--- config.mk ---
export PLATFORM = ihp-sg13g2
export DESIGN_NAME = x_top_uart_tx_arb
export DESIGN_NICKNAME = d
export VERILOG_FILES = /design/src/rtl/x_top_uart_tx_arb.sv
export SDC_FILE = /design/constraint.sdc
export NUM_CORES = 1
export LEC_CHECK = 0
export BUFFER_PORTS_ARGS = -buffer_cell sg13g2_buf_2
export CAP_MARGIN = 0
export CORE_AREA = 18 18 81 84
export CTS_CLUSTER_DIAMETER = 150
export DETAILED_ROUTE_END_ITERATION = 8
export DIE_AREA = 0 0 99 102
export PLACE_DENSITY = 0.88
export SETUP_SLACK_MARGIN = 0.3
export SLEW_MARGIN = 20
export SYNTH_ARGS = -nofsm -noshare
export SYNTH_HDL_FRONTEND = slang
export SYNTH_SLANG_ARGS = --single-unit
--- constraint.sdc ---
create_clock -name i_clk -period 1.85 [get_ports i_clk]
set_input_delay 0.0925 -clock i_clk [delete_from_list [all_inputs] [get_ports i_clk]]
set_output_delay 0.0925 -clock i_clk [all_outputs]
set_load 0.005 [all_outputs]
--- src/rtl/x_top_uart_tx_arb.sv ---
// Two-requester arbiter in front of a UART transmitter.
// Round-robin grant per message, grant held until the last byte or an
// idle timeout; no byte storage, the granted requester is muxed straight
// through to the downstream interface.
module x_top_uart_tx_arb #(
  parameter int p_timeout = 1024
) (
  input  logic       i_clk,
  input  logic       i_nrst,
  input  logic       i_a_valid,
  input  logic [7:0] i_a_data,
  input  logic       i_a_last,
  output logic       o_a_accept,
  input  logic       i_b_valid,
  input  logic [7:0] i_b_data,
  input  logic       i_b_last,
  output logic       o_b_accept,
  output logic       o_valid,
  output logic [7:0] o_data,
  input  logic       i_accept,
  output logic [1:0] o_grant
);

  localparam int unsigned CW = $clog2(p_timeout) + 1;
  localparam logic [CW-1:0] TO_LAST = CW'(p_timeout - 1);

  typedef enum logic [1:0] {
    IDLE  = 2'b00,
    GNT_A = 2'b01,
    GNT_B = 2'b10
  } state_t;

  state_t        state;
  logic          ptr_b;      // 0: A wins a tie, 1: B wins a tie
  logic [CW-1:0] cnt;
  logic [CW-1:0] cnt_inc;
  logic          sel_valid;
  logic          sel_last;
  logic          xfer;
  logic          timeout_hit;

  // Select the granted requester and derive transfer / timeout conditions.
  always_comb begin
    sel_valid  = 1'b0;
    sel_last   = 1'b0;
    o_valid    = 1'b0;
    o_data     = '0;
    o_a_accept = 1'b0;
    o_b_accept = 1'b0;
    unique case (state)
      GNT_A: begin
        sel_valid  = i_a_valid;
        sel_last   = i_a_last;
        o_valid    = i_a_valid;
        o_data     = i_a_data;
        o_a_accept = i_accept;
      end
      GNT_B: begin
        sel_valid  = i_b_valid;
        sel_last   = i_b_last;
        o_valid    = i_b_valid;
        o_data     = i_b_data;
        o_b_accept = i_accept;
      end
      default: ;
    endcase
    xfer    = sel_valid && i_accept;
    cnt_inc = cnt + 1'b1;
    // Release on the edge where the counter would reach p_timeout-1, so a
    // grant survives exactly p_timeout-1 idle cycles.
    timeout_hit = (state != IDLE) && !sel_valid && (cnt_inc == TO_LAST);
    o_grant = state;
  end

  // Grant state, round-robin pointer and idle timeout counter.
  always_ff @(posedge i_clk or negedge i_nrst) begin
    if (!i_nrst) begin
      state <= IDLE;
      ptr_b <= 1'b0;
      cnt   <= '0;
    end else begin
      unique case (state)
        IDLE: begin
          cnt <= '0;
          if (i_a_valid && (!i_b_valid || !ptr_b)) state <= GNT_A;
          else if (i_b_valid)                      state <= GNT_B;
        end
        GNT_A, GNT_B: begin
          if (xfer) begin
            cnt <= '0;
            if (sel_last) begin
              state <= IDLE;
              ptr_b <= (state == GNT_A);
            end
          end else if (timeout_hit) begin
            state <= IDLE;
            ptr_b <= (state == GNT_A);
            cnt   <= '0;
          end else if (!sel_valid) begin
            cnt <= cnt_inc;
          end
        end
        default: state <= IDLE;
      endcase
    end
  end

endmodule

--- ihp-sg13g2_excerpts/config.mk ---
# Some lines of ihp-sg13g2/config.mk
# A value set with ?= is a default, which the design's own settings replace.
export DONT_USE_CELLS += \
sg13g2_lgcp_1 \
sg13g2_sighold \
sg13g2_slgcp_1 \
sg13g2_dfrbp_2
export CORE_MARGIN ?= 17.5
export PLACE_DENSITY ?= 0.65
export MIN_ROUTING_LAYER    ?= Metal2
export MAX_ROUTING_LAYER    ?= Metal5
--- ihp-sg13g2_excerpts/tech.lef ---
# Some lines of ihp-sg13g2/lef/sg13g2_tech.lef
LAYER Metal2
  TYPE ROUTING ;
  DIRECTION VERTICAL ;
  PITCH 0.48 ;
  WIDTH 0.20 ;
END Metal2
LAYER Metal3
  TYPE ROUTING ;
  DIRECTION HORIZONTAL ;
  PITCH 0.42 ;
  WIDTH 0.20 ;
END Metal3
LAYER Metal4
  TYPE ROUTING ;
  DIRECTION VERTICAL ;
  PITCH 0.48 ;
  WIDTH 0.20 ;
END Metal4
LAYER Metal5
  TYPE ROUTING ;
  DIRECTION HORIZONTAL ;
  PITCH 0.42 ;
  WIDTH 0.20 ;
END Metal5
# Some lines of ihp-sg13g2/lef/sg13g2_stdcell.lef
SITE CoreSite
  CLASS CORE ;
  SIZE 0.48 BY 3.78 ;
END CoreSite
--- ihp-sg13g2_excerpts/setRC.tcl ---
# Some lines of ihp-sg13g2/setRC.tcl
# kohm/um and pF/um, for estimates until the routed wires are extracted.
set_layer_rc -layer Metal2 -resistance 2.53519E-03 -capacitance 1.69121E-04
set_layer_rc -layer Metal3 -resistance 1.54329E-03 -capacitance 1.82832E-04
set_layer_rc -layer Metal4 -resistance 6.31424E-04 -capacitance 1.66454E-04
set_layer_rc -layer Metal5 -resistance 6.84051E-04 -capacitance 8.57431E-05
set_wire_rc -signal -resistance 2.07259E-03 -capacitance 1.73072E-04
set_wire_rc -clock -resistance 2.48603E-03 -capacitance 1.44812E-04
--- ihp-sg13g2_excerpts/cells.lib ---
/* Parts of the Liberty data used for synthesis and timing (excerpt, values as in the source).
   Cells: for some kinds of gate, the type with the most total area after synthesis of the first
   run. Some cells of the worst setup path after layout of the first run are included. Some of that
   path's arcs have their delay table, in full. The other tables are samples, cut to their first
   index points. Other cells, attributes and tables are omitted. */
/* ihp-sg13g2/lib/sg13g2_stdcell_typ_1p20V_25C.lib */
library (sg13g2_stdcell_typ_1p20V_25C) {
  delay_model : table_lookup;
  capacitive_load_unit (1,pf);
  leakage_power_unit : "1pW";
  time_unit : "1ns";
  voltage_unit : "1V";
  input_threshold_pct_fall : 50;
  input_threshold_pct_rise : 50;
  nom_temperature : 25;
  nom_voltage : 1.2;
  output_threshold_pct_fall : 50;
  output_threshold_pct_rise : 50;
  slew_lower_threshold_pct_fall : 20;
  slew_lower_threshold_pct_rise : 20;
  slew_upper_threshold_pct_fall : 80;
  slew_upper_threshold_pct_rise : 80;
  operating_conditions (sg13g2_stdcell_typ_1p20V_25C) {
    process : 1;
    temperature : 25;
    voltage : 1.2;
  }
  lu_table_template (TIMING_DELAY_7x7ds1) {
    variable_1 : input_net_transition;
    variable_2 : total_output_net_capacitance;
  }
  power_lut_template (passive_POWER_7x1ds1) {
    variable_1 : input_transition_time;
  }
  cell (sg13g2_a22oi_1) {
    area : 10.8486;
    cell_leakage_power : 138.865;
    pin (Y) {
      direction : "output";
      function : "!((A1*A2)+(B1*B2))";
    }
    pin (A1) {
      direction : "input";
      capacitance : 0.00310361;
    }
    pin (A2) {
      direction : "input";
      capacitance : 0.00309569;
    }
    pin (B1) {
      direction : "input";
      capacitance : 0.00303787;
    }
    pin (B2) {
      direction : "input";
      capacitance : 0.00301539;
    }
  }
  cell (sg13g2_buf_1) {
    area : 7.2576;
    pin (X) {
      direction : "output";
      function : "A";
      timing () {
        related_pin : "A";
        timing_sense : positive_unate;
        timing_type : combinational;
        cell_fall (TIMING_DELAY_7x7ds1) {
          index_1 ("0.0186, 0.0966, 0.174, 0.3294, 0.6408, 1.263, 2.5074");
          index_2 ("0.001, 0.0234, 0.039, 0.0648, 0.108, 0.18, 0.3");
          values ( \
            "0.0526983, 0.107891, 0.142774, 0.200168, 0.296146, 0.455843, 0.722237", \
            "0.0854813, 0.142136, 0.177085, 0.234525, 0.330515, 0.491617, 0.756459", \
            "0.105421, 0.163464, 0.198522, 0.256115, 0.352066, 0.511884, 0.778005", \
            "0.132725, 0.194589, 0.229552, 0.287209, 0.383192, 0.54323, 0.809102", \
            "0.16867, 0.237272, 0.27227, 0.32979, 0.425438, 0.585066, 0.851331", \
            "0.212305, 0.292907, 0.329177, 0.387075, 0.482603, 0.641712, 0.908017", \
            "0.262584, 0.362418, 0.402889, 0.463657, 0.559591, 0.719389, 0.985341" \
          );
        }
      }
    }
    pin (A) {
      direction : "input";
      capacitance : 0.00226339;
    }
  }
  cell (sg13g2_dfrbpq_1) {
    area : 48.9888;
    cell_leakage_power : 510.516;
    pin (Q) {
      direction : "output";
      function : "IQ";
      timing () {
        related_pin : "CLK";
        timing_sense : non_unate;
        timing_type : rising_edge;
        cell_fall (TIMING_DELAY_7x7ds1) {
          index_1 ("0.0186, 0.0966, 0.174, 0.3294, 0.6408, 1.263, 2.5074");
          index_2 ("0.001, 0.0234, 0.039, 0.0648, 0.108, 0.18, 0.3");
          values ( \
            "0.154285, 0.209118, 0.243731, 0.300859, 0.396453, 0.555453, 0.820278", \
            "0.191894, 0.246853, 0.281603, 0.338701, 0.434144, 0.593605, 0.857955", \
            "0.217177, 0.272107, 0.306819, 0.363899, 0.459339, 0.618299, 0.883161", \
            "0.253708, 0.308658, 0.343414, 0.400468, 0.495945, 0.654813, 0.919667", \
            "0.304544, 0.359502, 0.394272, 0.451322, 0.546755, 0.705678, 0.97054", \
            "0.373717, 0.428682, 0.463415, 0.520528, 0.615938, 0.774976, 1.03977", \
            "0.460282, 0.51517, 0.549932, 0.607023, 0.702482, 0.861511, 1.12629" \
          );
        }
      }
    }
    pin (CLK) {
      direction : "input";
      capacitance : 0.00276968;
      internal_power () {
        rise_power (passive_POWER_7x1ds1) {
          index_1 ("0.0186, 0.0966");
          values ( \
            "0.0110468, 0.0106605" \
          );
        }
      }
    }
    pin (D) {
      direction : "input";
      capacitance : 0.00141962;
    }
    pin (RESET_B) {
      direction : "input";
      capacitance : 0.00508666;
    }
    ff (IQ,IQN) {
      clear : "RESET_B'";
      clocked_on : "CLK";
      next_state : "D";
    }
  }
  cell (sg13g2_nand2_1) {
    area : 7.2576;
    cell_leakage_power : 81.2456;
    pin (Y) {
      direction : "output";
      function : "!(A*B)";
      timing () {
        related_pin : "A";
        timing_sense : negative_unate;
        timing_type : combinational;
        cell_rise (TIMING_DELAY_7x7ds1) {
          index_1 ("0.0186, 0.0966, 0.174, 0.3294, 0.6408, 1.263, 2.5074");
          index_2 ("0.001, 0.0234, 0.039, 0.0648, 0.108, 0.18, 0.3");
          values ( \
            "0.022718, 0.0868603, 0.130096, 0.20142, 0.320847, 0.520133, 0.85146", \
            "0.0437056, 0.129513, 0.174291, 0.246105, 0.365471, 0.565524, 0.89649", \
            "0.0541793, 0.163308, 0.213434, 0.287968, 0.407899, 0.606988, 0.938816", \
            "0.0673349, 0.215685, 0.278617, 0.36541, 0.493274, 0.695091, 1.0268", \
            "0.0822709, 0.29173, 0.37664, 0.49014, 0.644312, 0.865312, 1.20561", \
            "0.0964593, 0.388683, 0.511224, 0.665425, 0.871485, 1.1448, 1.53076", \
            "0.10454, 0.507495, 0.681373, 0.905076, 1.19194, 1.56387, 2.05647" \
          );
        }
      }
    }
    pin (A) {
      direction : "input";
      capacitance : 0.00288593;
    }
    pin (B) {
      direction : "input";
      capacitance : 0.00297812;
    }
  }
}
# Use of the excerpt's cells after synthesis of the first run
# synth_cell_usage
cell	n	total_area_um2
dfrbpq_1	14	685.8
nand2_1	20	145.2
a22oi_1	13	141.0
buf_1	2	14.5
other types (25)	98	948.9
total	147	1935.5

# Worst setup path after layout of the first run, arc by arc
# Extracted parasitics: loads include the wires, and delays are computed at the effective capacitance, not at the whole load.
# layout_path_start
path_type	reg-to-reg
launch_clock_arrival_ns	0.1798
# layout_arcs
cell	arc	edge_in_out	input_wire_delay_ns	input_transition_ns	load_cap_pF	arc_delay_ns	t_out_ns
dfrbpq_1	CLK -> Q	rise -> fall	0.0000	0.0830	0.0111	0.2100	0.3897
buf_1	A -> X	fall -> fall	0.0001	0.0425	0.0330	0.1397	0.5295
nand3b_1	A_N -> Y	fall -> fall	0.0002	0.1076	0.0106	0.1693	0.6990
nand2_1	A -> Y	fall -> rise	0.0001	0.1156	0.0125	0.0932	0.7923
or4_1	A -> X	rise -> rise	0.0001	0.0757	0.0202	0.1585	0.9509
buf_1	A -> X	rise -> rise	0.0002	0.0923	0.0347	0.1787	1.1298
nand3_1	C -> Y	rise -> fall	0.0002	0.1468	0.0135	0.1758	1.3058
o21ai_1	A1 -> Y	fall -> rise	0.0000	0.1677	0.0031	0.1285	1.4343
# layout_capture
arrival_ns	1.4343
required_time_ns	1.9001
setup_slack_ns	0.4657

==> results of run 1 <==
[kinds of logic (layout without fill, tap and decap cells)]
| family | after synthesis | in the layout |
|---|---|---|
| DFF | 14 | 14 |
| muxes | 1 | 1 |
| AOI/OAI and AO/OA | 29 | 29 |
| buffers and inverters | 27 | 68 |
| and+or+nand+nor | 75 | 75 |
| xor gates and xnor gates | 1 | 1 |
[path summary, 6_finish.rpt]
check	endpoint	slack [ps]	cells past startpoint
setup / recovery	cnt[4]	470	7
hold / removal	ptr_b	150	1
setup reg to reg	cnt[4]	470	7
hold reg to reg	cnt[2]	360	2
max in group asynchronous	cnt[4]	1400	2
min in group i_clk	o_grant[1]	190	3
[cell type report]
class | instances | area [um^2] | share of cell area
inverter | 19 | 103 | 0.0456
multi-input combinational | 106 | 1050 | 0.464
timing repair buffer | 46 | 397 | 0.175
sequential | 14 | 686 | 0.303
clock buffer | 3 | 27.2 | 0.0120
[power groups by stage]
stage / clock [mW] / combinational [mW] / sequential [mW]
3_5_place_dp: 0 / 0.502 / 0.508
3_3_place_gp: 0 / 0.476 / 0.505
5_1_grt: 0.110 / 0.578 / 0.503
4_1_cts: 0.0987 / 0.503 / 0.497
6_report: 0.0952 / 0.522 / 0.499
2_1_floorplan: 0 / 0.345 / 0.502
[cells in the mapped netlist]
cell and count:
nand2b_1 2, and4_1 2, buf_4 2, a22oi_1 13
dfrbpq_1 14, buf_8 1, nor4_1 2, nand2_1 20
nor2_1 5, inv_1 19, nand4_1 10, or2_1 5
or4_2 1, nand3_1 10, o21ai_1 7, nand3b_1 2
nor2b_2 2, a21oi_1 6, a21o_1 2, and3_1 1
or4_1 5, nor3_1 2, buf_2 3, mux2_1 1
buf_1 2, nor2b_1 2, and2_1 4, xnor2_1 1
a21oi_2 1
[cells in the final DEF (no fill, tap or decap), drive strengths merged]
cell / netlist / routed
a21o: 2 / 2
nand4: 10 / 10
inv: 19 / 19
nand3b: 2 / 2
a22oi: 13 / 13
xnor2: 1 / 1
dfrbpq: 14 / 14
nand2: 20 / 20
nor2b: 4 / 4
and2: 4 / 4
nor4: 2 / 2
and3: 1 / 1
and4: 2 / 2
buf: 8 / 49
or4: 6 / 6
nand2b: 2 / 2
o21ai: 7 / 7
nor3: 2 / 2
or2: 5 / 5
mux2: 1 / 1
nand3: 10 / 10
nor2: 5 / 5
a21oi: 7 / 7
[per-layer routing]
layer,track usage,share of wire,vias to the layer above
Metal1,-,-,613
Metal3,0.0970,0.42,77
Metal2,0.174,0.49,542
Metal4,0.00470,0.089,0
Metal5,0,0,-
[state kept, by name, indices dropped and copies added (netlist names)]
name and count:
cnt 11, o_grant 2, ptr_b 1
==> flow_summary_export.csv, run 1 <==
group,metric,value,unit
run_status,status,"complete, no violations",
logic_synthesis,syn_area,1940,um^2
logic_synthesis,synth_area_leaders,"dfrbpq_1 (35%), nand2_1 (7.5%), a22oi_1 (7.3%)",
pwr,p_sw_frac,0.356,
logic_synthesis,synthSimpleGateAreaFrac,0.372,
finish,drive_gt1_frac,0.223,
worst_setup_path,timing.critical_path.mode_cell,"buf_1",
detailed_routing,vias_per_cell,6.55,
grt,grt_pass1_vias,1183,
logic_synthesis,syn_avg_cell_area,13.2,um^2
cts,numCtsBuffers,3,
logic_synthesis,synth_comb_area_leader,"simple AND/OR/NAND/NOR gates",
floorplanning,rows,17,
worst_setup_path,crit_start,"o_grant[1]",
detailed_routing,wl_metal3,1950,um
logic_synthesis,synth_xor_area_frac,0.00750,
worst_setup_path,cp_data_required_time,1900,ps
cts,clock_path_buffers,2,
sta,clock_skew,5.69,ps
sta,holdWs,148,ps
pwr,p_leak,121,nW
cts,cts_tree,"built",
floorplanning,ios,36,
logic_synthesis,synth_seq_area_share,0.354,
detailed_routing,routed_wirelength,4600,um
sta,fmax,722,MHz
pwr,ir_worst_vdd,0.00446,V
logic_synthesis,synthCells,147,
flow_run,maxCapViolations,0,
grt,grt_max_degree,9,
placed_design,placed_cell_area,2220,um^2
grt,grt.total_usage,0.0669,
worst_setup_path,cp_cell_sequence,"buf_1 > nand3b_1 > nand2_1 > or4_1 > buf_1 > nand3_1 > o21ai_1",
cts,clk_pin_slew,80,ps
logic_synthesis,yosysTopAreaCellShare,0.354,
sta,fin_crit_sh,0.748,
grt,grt_pass1_wl,7570,um
logic_synthesis,yosys.area.top_type,"dfrbpq_1",
pwr,p_sw,397,uW
finish,fin_util,0.565,
floorplanning,core_area,4010,um^2
pwr,power.share.clock,0.085,
worst_setup_path,crit_path_top_delay_cell,"dfrbpq_1",
cts,clock-sinks,14,
detailed_routing,first_iter_violations,145,
grt,overflow,0,
finish,layout-area-overhead-vs-synth,17.1,%
cts,cts_max_level,1,
worst_setup_path,worst-path-max-fanout,8,
pwr,p_comb_frac,0.468,
sta,min_period,1380,ps
sta,setup_viol,0,
worst_hold_path,worstHoldPathType,"in -> async",
worst_setup_path,worstSetupStartpointType,"register",
worst_setup_path,rr_startpoint,"o_grant[1]",
floorplanning,die_x,99,um
placed_design,place_ws,481,ps
floorplanning,fp.dieArea,10100,um^2
sta,tightest_slew,335,ps
detailed_routing,postRouteAntennaNets,0,
detailed_routing,wl_metal4,411,um
pwr,power,1.12,mW
finish,antenna_cells,0,
logic_synthesis,synth_seq_cells,14,
sta,slew_headroom,0.867,
cts,cts_resized,0,
worst_setup_path,cp_top_family,"simple AND/OR/NAND/NOR gates",
finish,fin_nets,213,
detailed_routing,drt_pass1_iterations,4,
finish,fin_cells,188,
sta,drv_fanout,0,
worst_setup_path,cp.arrival,1430,ps
grt,antenna_found_initial,0,
pwr,seq_power_share,0.447,
sta,finalSetupTns,0,ps
cts,clock_latency,180,ps
worst_setup_path,max_stage_delay,210,ps
detailed_routing,wire_per_inst,24.5,um
detailed_routing,drcViolationCount,0,
logic_synthesis,synth_compound_area_frac,0.154,
finish,stdcell_area,2270,um^2
logic_synthesis,ys_types,29,
placed_design,dpl.hpwl,3820,um
placed_design,finalWeightedCongestion,0.626,
logic_synthesis,yosysWarnings,1,
sta,hold_viol_final,0,
floorplanning,nWellTaps,0,
cts,postCtsSetupBuffers,0,
placed_design,dp_cells,182,
floorplanning,die_h,102,um
cts,postCtsHoldBufs,0,
detailed_routing,vias,1232,
logic_synthesis,synthMuxAreaShare,0.00937,
sta,final_max_slew_viol_count,0,
detailed_routing,metal2_length,2240,um
floorplanning,start_util,0.483,
logic_synthesis,synth_fp_nets,170,
sta,rsz0062_at_grt,"no",
sta,setup_ws,466,ps
worst_setup_path,crit_type,"reg -> reg",
placed_design,io_buffer_count,35,
finish,fillers,221,
worst_setup_path,crit_buf_inv,2,
cts,root_buffer,"buf_2",
pwr,p_per_area,492,nW/um^2
pwr,p_int,719,uW
worst_setup_path,end_kind,"register",
(Power assumes the default switching activity.)
==> inputs of run 2 (changes only) <==
--- a/config.mk
+++ b/config.mk
@@ -5,13 +5,14 @@
 export SDC_FILE = /design/constraint.sdc
 export NUM_CORES = 1
 export LEC_CHECK = 0
+export ABC_AREA = 1
 export BUFFER_PORTS_ARGS = -buffer_cell sg13g2_buf_2
 export CAP_MARGIN = 0
 export CORE_AREA = 18 18 81 84
 export CTS_CLUSTER_DIAMETER = 150
 export DETAILED_ROUTE_END_ITERATION = 8
 export DIE_AREA = 0 0 99 102
-export PLACE_DENSITY = 0.88
+export PLACE_DENSITY = 0.83
 export SETUP_SLACK_MARGIN = 0.3
 export SLEW_MARGIN = 20
 export SYNTH_ARGS = -nofsm -noshare
==> constraint.sdc (replaced) <==
create_clock -name i_clk -period 1.3 [get_ports i_clk]
set_input_delay 0.065 -clock i_clk [delete_from_list [all_inputs] [get_ports i_clk]]
set_output_delay 0.065 -clock i_clk [all_outputs]
set_load 0.005 [all_outputs]
==> run 2 against run 1 <==
Power rose by 51%. Combinational power rose by 56%. Critical path depth rose by 4. Sequential share of layout area decreased by 2.0 points. Setup slack lost 450 ps. Final area up 9.0%. Wire length fell by 4.8%. Non-clock buffer count grew 26. Area after synthesis shrank 8.2%. Hold slack got worse by 22 ps. Maximum frequency up 8.0%. Largest cell class unchanged. Highest routed layer unchanged.
==> flow_summary_export.csv, run 2 <==
group,metric,value,unit
run_status,status,"complete, no violations",
pwr,p_sw,565,uW
finish,stdcell_area,2470,um^2
sta,drv_fanout,0,
floorplanning,start_util,0.443,
detailed_routing,routed_wirelength,4380,um
worst_setup_path,end_kind,"register",
logic_synthesis,syn_avg_cell_area,12.8,um^2
worst_setup_path,cp.arrival,1350,ps
worst_setup_path,max_stage_delay,210,ps
worst_setup_path,reg2reg_depth,11,
logic_synthesis,synth.most_common_cell,"nand2_1",
placed_design,finalWeightedCongestion,0.455,
placed_design,io_buffer_count,35,
pwr,p_sw_frac,0.335,
logic_synthesis,synthCells,139,
floorplanning,fp.dieArea,10100,um^2
finish,antenna_cells,0,
floorplanning,ios,36,
grt,grt_max_degree,9,
detailed_routing,wire_per_inst,20.7,um
sta,holdWs,125,ps
floorplanning,rows,17,
worst_setup_path,crit_path_end,"cnt[9]",
sta,fin_crit_sh,0.986,
finish,drive_gt1_frac,0.382,
detailed_routing,vias,1128,
finish,fin_util,0.616,
cts,clock_path_buffers,2,
finish,fillers,226,
sta,slew_headroom,0.907,
placed_design,dpl.hpwl,3190,um
detailed_routing,vias_per_cell,5.32,
logic_synthesis,yosysWarnings,1,
grt,grt.total_usage,0.0584,
grt,overflow,0,
logic_synthesis,synth_fp_nets,162,
cts,root_buffer,"buf_2",
detailed_routing,drt_pass1_iterations,4,
worst_setup_path,cp_data_required_time,1370,ps
logic_synthesis,synth_seq_cells,14,
finish,layout_commonest_cell,"buf_2",
worst_setup_path,crit_type,"reg -> reg",
pwr,power.share.clock,0.086,
worst_setup_path,rr_endpoint,"cnt[9]",
placed_design,placed_cell_area,2120,um^2
logic_synthesis,yosysTopAreaCellShare,0.386,
cts,clock_latency,180,ps
cts,clk_pin_slew,80,ps
sta,rsz0062_at_grt,"yes",
logic_synthesis,yosys-top-cells-count,"nand2_1 (32), inv_1 (19), dfrbpq_1 (14)",
grt,grt_pass1_vias,1106,
detailed_routing,drcViolationCount,0,
logic_synthesis,synth_seq_area_share,0.386,
finish,fin_nets,236,
sta,hold_viol_final,0,
sta,clock_skew,1.61,ps
worst_setup_path,r2r_slack,20,ps
grt,grt_pass1_wl,6650,um
cts,cts_max_level,1,
floorplanning,core_area,4010,um^2
flow_run,maxCapViolations,0,
pwr,p_int,1.12,mW
finish,layout_common_cells,"buf_2 (45), nand2_1 (27), buf_1 (27)",
placed_design,place_ws,59.6,ps
finish,largest_reg_flops,11,
worst_setup_path,worstSetupStartpointType,"register",
pwr,p_leak,110,nW
logic_synthesis,yosys.area.top_type,"dfrbpq_1",
sta,tightest_slew,233,ps
worst_setup_path,worst-path-max-fanout,6,
detailed_routing,postRouteAntennaNets,0,
worst_setup_path,cp_cell_sequence,"nand2_2 > nor2_2 > buf_1 > nand4_1 > buf_2 > nor3_2 > nor2_2 > nand2_2 > buf_2 > nand4_1 > nand2_1",
worst_setup_path,crit_start,"cnt[3]",
sta,setup_ws,18.6,ps
logic_synthesis,synth_area_leaders,"dfrbpq_1 (39%), nand2_1 (13%), inv_1 (5.8%)",
pwr,ir_worst_vdd,0.0124,V
floorplanning,die_x,99,um
pwr,p_comb_frac,0.482,
cts,numCtsBuffers,3,
logic_synthesis,syn_area,1780,um^2
detailed_routing,first_iter_violations,81,
sta,fmax,780,MHz
cts,cts_tree,"built",
pwr,seq_power_share,0.432,
sta,finalSetupTns,0,ps
pwr,p_per_area,682,nW/um^2
sta,min_period,1280,ps
cts,clock-sinks,14,
floorplanning,die_h,102,um
logic_synthesis,ys_types,22,
finish,layout-area-overhead-vs-synth,39.0,%
worst_setup_path,crit_path_top_delay_cell,"dfrbpq_2",
logic_synthesis,dominantRegCellSynth,"dfrbpq_1",
worst_setup_path,rr_startpoint,"cnt[3]",
sta,setup_viol,0,
finish,top_register,"cnt",
worst_hold_path,worstHoldPathType,"in -> async",
grt,antenna_found_initial,0,
sta,final_max_slew_viol_count,0,
floorplanning,nWellTaps,0,
run 2: cells by family (layout without fill, tap and decap cells):
family,count (synthesis),after routing,synth area share
buf+inv,24,97,0.0868
compound gates,17,17,0.0980
flops,14,14,0.386
simple gates,78,78,0.380
xor+xnor,6,6,0.0490
run 2: worst max-delay path: cells and delay by family (launching register included):
family | cells | cell delay [ps]
DFF | 1 | 210
buffers and inverters | 3 | 310
and+or+nand+nor | 8 | 650
run 2: power by group through the flow:
stage / Sequential, mW / Combinational (mW) / Clock (mW)
floorplan: 0.743 / 0.384 / 0
global placement: 0.749 / 0.596 / 0
detailed placement: 0.750 / 0.615 / 0
CTS: 0.727 / 0.712 / 0.145
global route: 0.730 / 0.897 / 0.168
finish: 0.727 / 0.812 / 0.145
run 2: per-stage QoR:
| stage | cells | total power [mW] |
|---|---|---|
| global route | 212 | 1.80 |
| detailed placement | 178 | 1.36 |
| CTS | 201 | 1.58 |
| global placement | 178 | 1.34 |
| finish | 212 | 1.68 |
| floorplan | 139 | 1.13 |
run 2: layout make-up:
cell class,instances,area [um^2],area share
Sequential cell,14,697,0.282
Timing Repair Buffer,72,655,0.265
Clock buffer,4,34.5,0.0140
Inverter,21,125,0.0507
Multi-Input combinational cell,101,958,0.388
run 2: how the worst min path moves through the flow:
stage / startpoint / end
finish: i_nrst / cnt[8]
global route: i_nrst / cnt[8]
CTS: i_nrst / cnt[8]
detailed placement: ptr_b / ptr_b
global placement: ptr_b / ptr_b
floorplan: i_nrst / cnt[0]
run 2: what timing repair did:
| item | in CTS | in global routing |
|---|---|---|
| endpoints found under the setup margin | 23 | 23 |
| gates resized for setup | 7 | 13 |
| pin swaps | 6 | 7 |
| hold buffers | 0 | 0 |
| setup buffers | 19 | 11 |
| gates cloned | 0 | 0 |
run 2: layer usage:
metal   GRT usage  vias up  routed length (um)
Metal1          -      599                   -
Metal2      0.148      499                2280
Metal3     0.0910       30                1960
Metal4          0        0                 144
Metal5          0        -                   0
==> inputs of run 3 (changes only) <==
--- a/config.mk
+++ b/config.mk
@@ -5,14 +5,14 @@
 export SDC_FILE = /design/constraint.sdc
 export NUM_CORES = 1
 export LEC_CHECK = 0
-export ABC_AREA = 1
+export ABC_AREA = 0
 export BUFFER_PORTS_ARGS = -buffer_cell sg13g2_buf_2
 export CAP_MARGIN = 0
 export CORE_AREA = 18 18 81 84
 export CTS_CLUSTER_DIAMETER = 150
 export DETAILED_ROUTE_END_ITERATION = 8
 export DIE_AREA = 0 0 99 102
-export PLACE_DENSITY = 0.83
+export PLACE_DENSITY = 0.88
 export SETUP_SLACK_MARGIN = 0.3
 export SLEW_MARGIN = 20
 export SYNTH_ARGS = -nofsm -noshare
==> run 3 against run 2 <==
Count of clock-buffer cells in the layout unchanged. Clock skew down 1.2 ps. First-iteration DRC count up 99%. Power up 7.8%. Cell count up 5.2%. Largest cell class unchanged. Largest power group unchanged.
==> flow_summary_export.csv, run 3 (synthesis results as in run 1) <==
group,metric,value,unit
sta,slew_headroom,0.900,
run_status,status,"complete, no violations",
pwr,power,1.82,mW
worst_setup_path,reg2reg_depth,8,
sta,final_max_slew_viol_count,0,
grt,grt_max_degree,9,
cts,numCtsBuffers,3,
detailed_routing,wl_metal4,491,um
cts,cts_tree,"built",
pwr,p_sw_frac,0.345,
detailed_routing,postRouteAntennaNets,0,
worst_hold_path,worstHoldPathType,"in -> async",
worst_setup_path,crit_path_end,"cnt[4]",
worst_setup_path,rr_startpoint,"cnt[0]",
detailed_routing,first_iter_violations,161,
sta,min_period,1200,ps
grt,grt.total_usage,0.0728,
finish,largest_reg_flops,11,
worst_setup_path,cp_num_cells,8,
finish,fin_cells,223,
grt,grt_pass1_vias,1268,
worst_setup_path,crit_start,"cnt[0]",
detailed_routing,metal2_length,2880,um
floorplanning,core_area,4010,um^2
floorplanning,die_h,102,um
floorplanning,ios,36,
detailed_routing,routed_wirelength,5550,um
worst_setup_path,max_stage_delay,260,ps
finish,layout_commonest_cell,"buf_2",
worst_setup_path,worst-path-max-fanout,4,
detailed_routing,wire_per_inst,24.9,um
cts,postCtsHoldBufs,0,
finish,fin_nets,247,
pwr,p_per_area,678,nW/um^2
worst_setup_path,cp_data_required_time,1370,ps
pwr,p_leak,99.1,nW
finish,fillers,214,
placed_design,dp_cells,183,
sta,hold_viol_final,0,
pwr,seq_power_share,0.398,
flow_run,maxCapViolations,0,
cts,root_buffer,"buf_2",
worst_setup_path,crit_path_top_delay_cell,"or4_1",
placed_design,finalWeightedCongestion,0.609,
cts,clk_pin_slew,80,ps
sta,setup_viol,0,
worst_setup_path,timing.critical_path.mode_cell,"buf_2",
floorplanning,nWellTaps,0,
pwr,power.share.clock,0.080,
worst_setup_path,cp.arrival,1270,ps
grt,overflow,0,
worst_setup_path,r2r_slack,100,ps
sta,finalSetupTns,0,ps
pwr,p_comb_frac,0.522,
sta,fin_crit_sh,0.923,
finish,antenna_cells,0,
cts,clock_latency,180,ps
detailed_routing,wl_metal3,2180,um
sta,rsz0062_at_grt,"yes",
finish,drive_gt1_frac,0.341,
finish,layout-area-overhead-vs-synth,38.3,%
worst_setup_path,cp_cell_sequence,"buf_2 > nor2b_2 > nand4_1 > or4_1 > buf_2 > buf_1 > a22oi_1 > o21ai_1",
worst_setup_path,worstSetupStartpointType,"register",
pwr,p_sw,627,uW
placed_design,place_ws,35.7,ps
floorplanning,start_util,0.483,
worst_setup_path,crit_buf_inv,3,
detailed_routing,drt_pass1_iterations,4,
worst_setup_path,end_kind,"register",
pwr,p_int,1.19,mW
sta,clock_skew,0.416,ps
placed_design,io_buffer_count,35,
grt,grt_pass1_wl,8100,um
grt,antenna_found_initial,0,
detailed_routing,vias_per_cell,6.34,
cts,cts_max_level,1,
floorplanning,die_x,99,um
worst_setup_path,rr_endpoint,"cnt[4]",
sta,drv_fanout,0,
detailed_routing,vias,1413,
worst_setup_path,crit_type,"reg -> reg",
sta,tightest_slew,251,ps
cts,clock_path_buffers,2,
pwr,ir_worst_vdd,0.00551,V
finish,layout_common_cells,"buf_2 (45), buf_1 (34), inv_1 (18)",
sta,setup_ws,99.6,ps
floorplanning,rows,17,
cts,clock-sinks,14,
floorplanning,fp.dieArea,10100,um^2
worst_setup_path,cp_top_family,"simple AND/OR/NAND/NOR gates",
detailed_routing,drcViolationCount,0,
detailed_routing,dr.max_layer_used,"Metal4",
sta,fmax,833,MHz
sta,holdWs,123,ps
placed_design,dpl.hpwl,3850,um
finish,top_register,"cnt",
-- run 3: cell types whose count changed in the layout (fill, tap and decap cells not counted), sizes merged, moves of 4 or more --
cell,change
nor2,-12
or2,+5
nand4,+6
a22oi,+11
and2,+4
nand2,-21
buf,+8
or4,+6
-- run 3: cell type report --
| type | count | area [um^2] | share of cell area |
|---|---|---|---|
| multi-input combinational | 106 | 1100 | 0.411 |
| clock buffer | 4 | 34.5 | 0.0129 |
| inverter | 19 | 109 | 0.0407 |
| timing repair buffer | 80 | 729 | 0.272 |
| sequential | 14 | 704 | 0.263 |
-- run 3: power by group through the flow --
stage                     Sequential, mW  Clock (mW)  Combinational (mW)
after floorplan                    0.721           0               0.494
after global placement             0.733           0               0.682
after detailed placement           0.737           0               0.709
after CTS                          0.723       0.148               0.823
after global routing               0.730       0.160                1.03
final                              0.723       0.146               0.948
-- run 3: routing by layer --
metal   up-vias  global-route usage
Metal1      683                   -
Metal2      650               0.196
Metal3       80               0.102
Metal4        0             0.00282
Metal5        -                   0
-- run 3: worst min path at each step --
stage / from / endpoint / slack, ps / depth (start not counted)
2_1_floorplan: i_nrst / cnt[0] / 160 / 0
3_3_place_gp: cnt[10] / cnt[10] / 310 / 2
3_5_place_dp: cnt[10] / cnt[10] / 310 / 2
4_1_cts: i_nrst / ptr_b / 130 / 1
5_1_grt: i_nrst / ptr_b / 130 / 1
6_report: i_nrst / cnt[8] / 120 / 1
-- run 3: per-stage QoR --
| step | cell area [um^2] | utilization |
|---|---|---|
| finish | 2680 | 0.668 |
| global route | 2680 | 0.668 |
| CTS | 2490 | 0.620 |
| detailed placement | 2240 | 0.559 |
| global placement | 2240 | 0.559 |
| floorplan | 1950 | - |
-- run 3: what timing repair did --
| action | 4_1_cts | 5_1_grt |
|---|---|---|
| setup buffers | 22 | 14 |
| endpoints found under the hold margin | 0 | 0 |
| resized for setup | 15 | 19 |
| pin swaps | 6 | 14 |
| setup endpoints to repair | 22 | 23 |
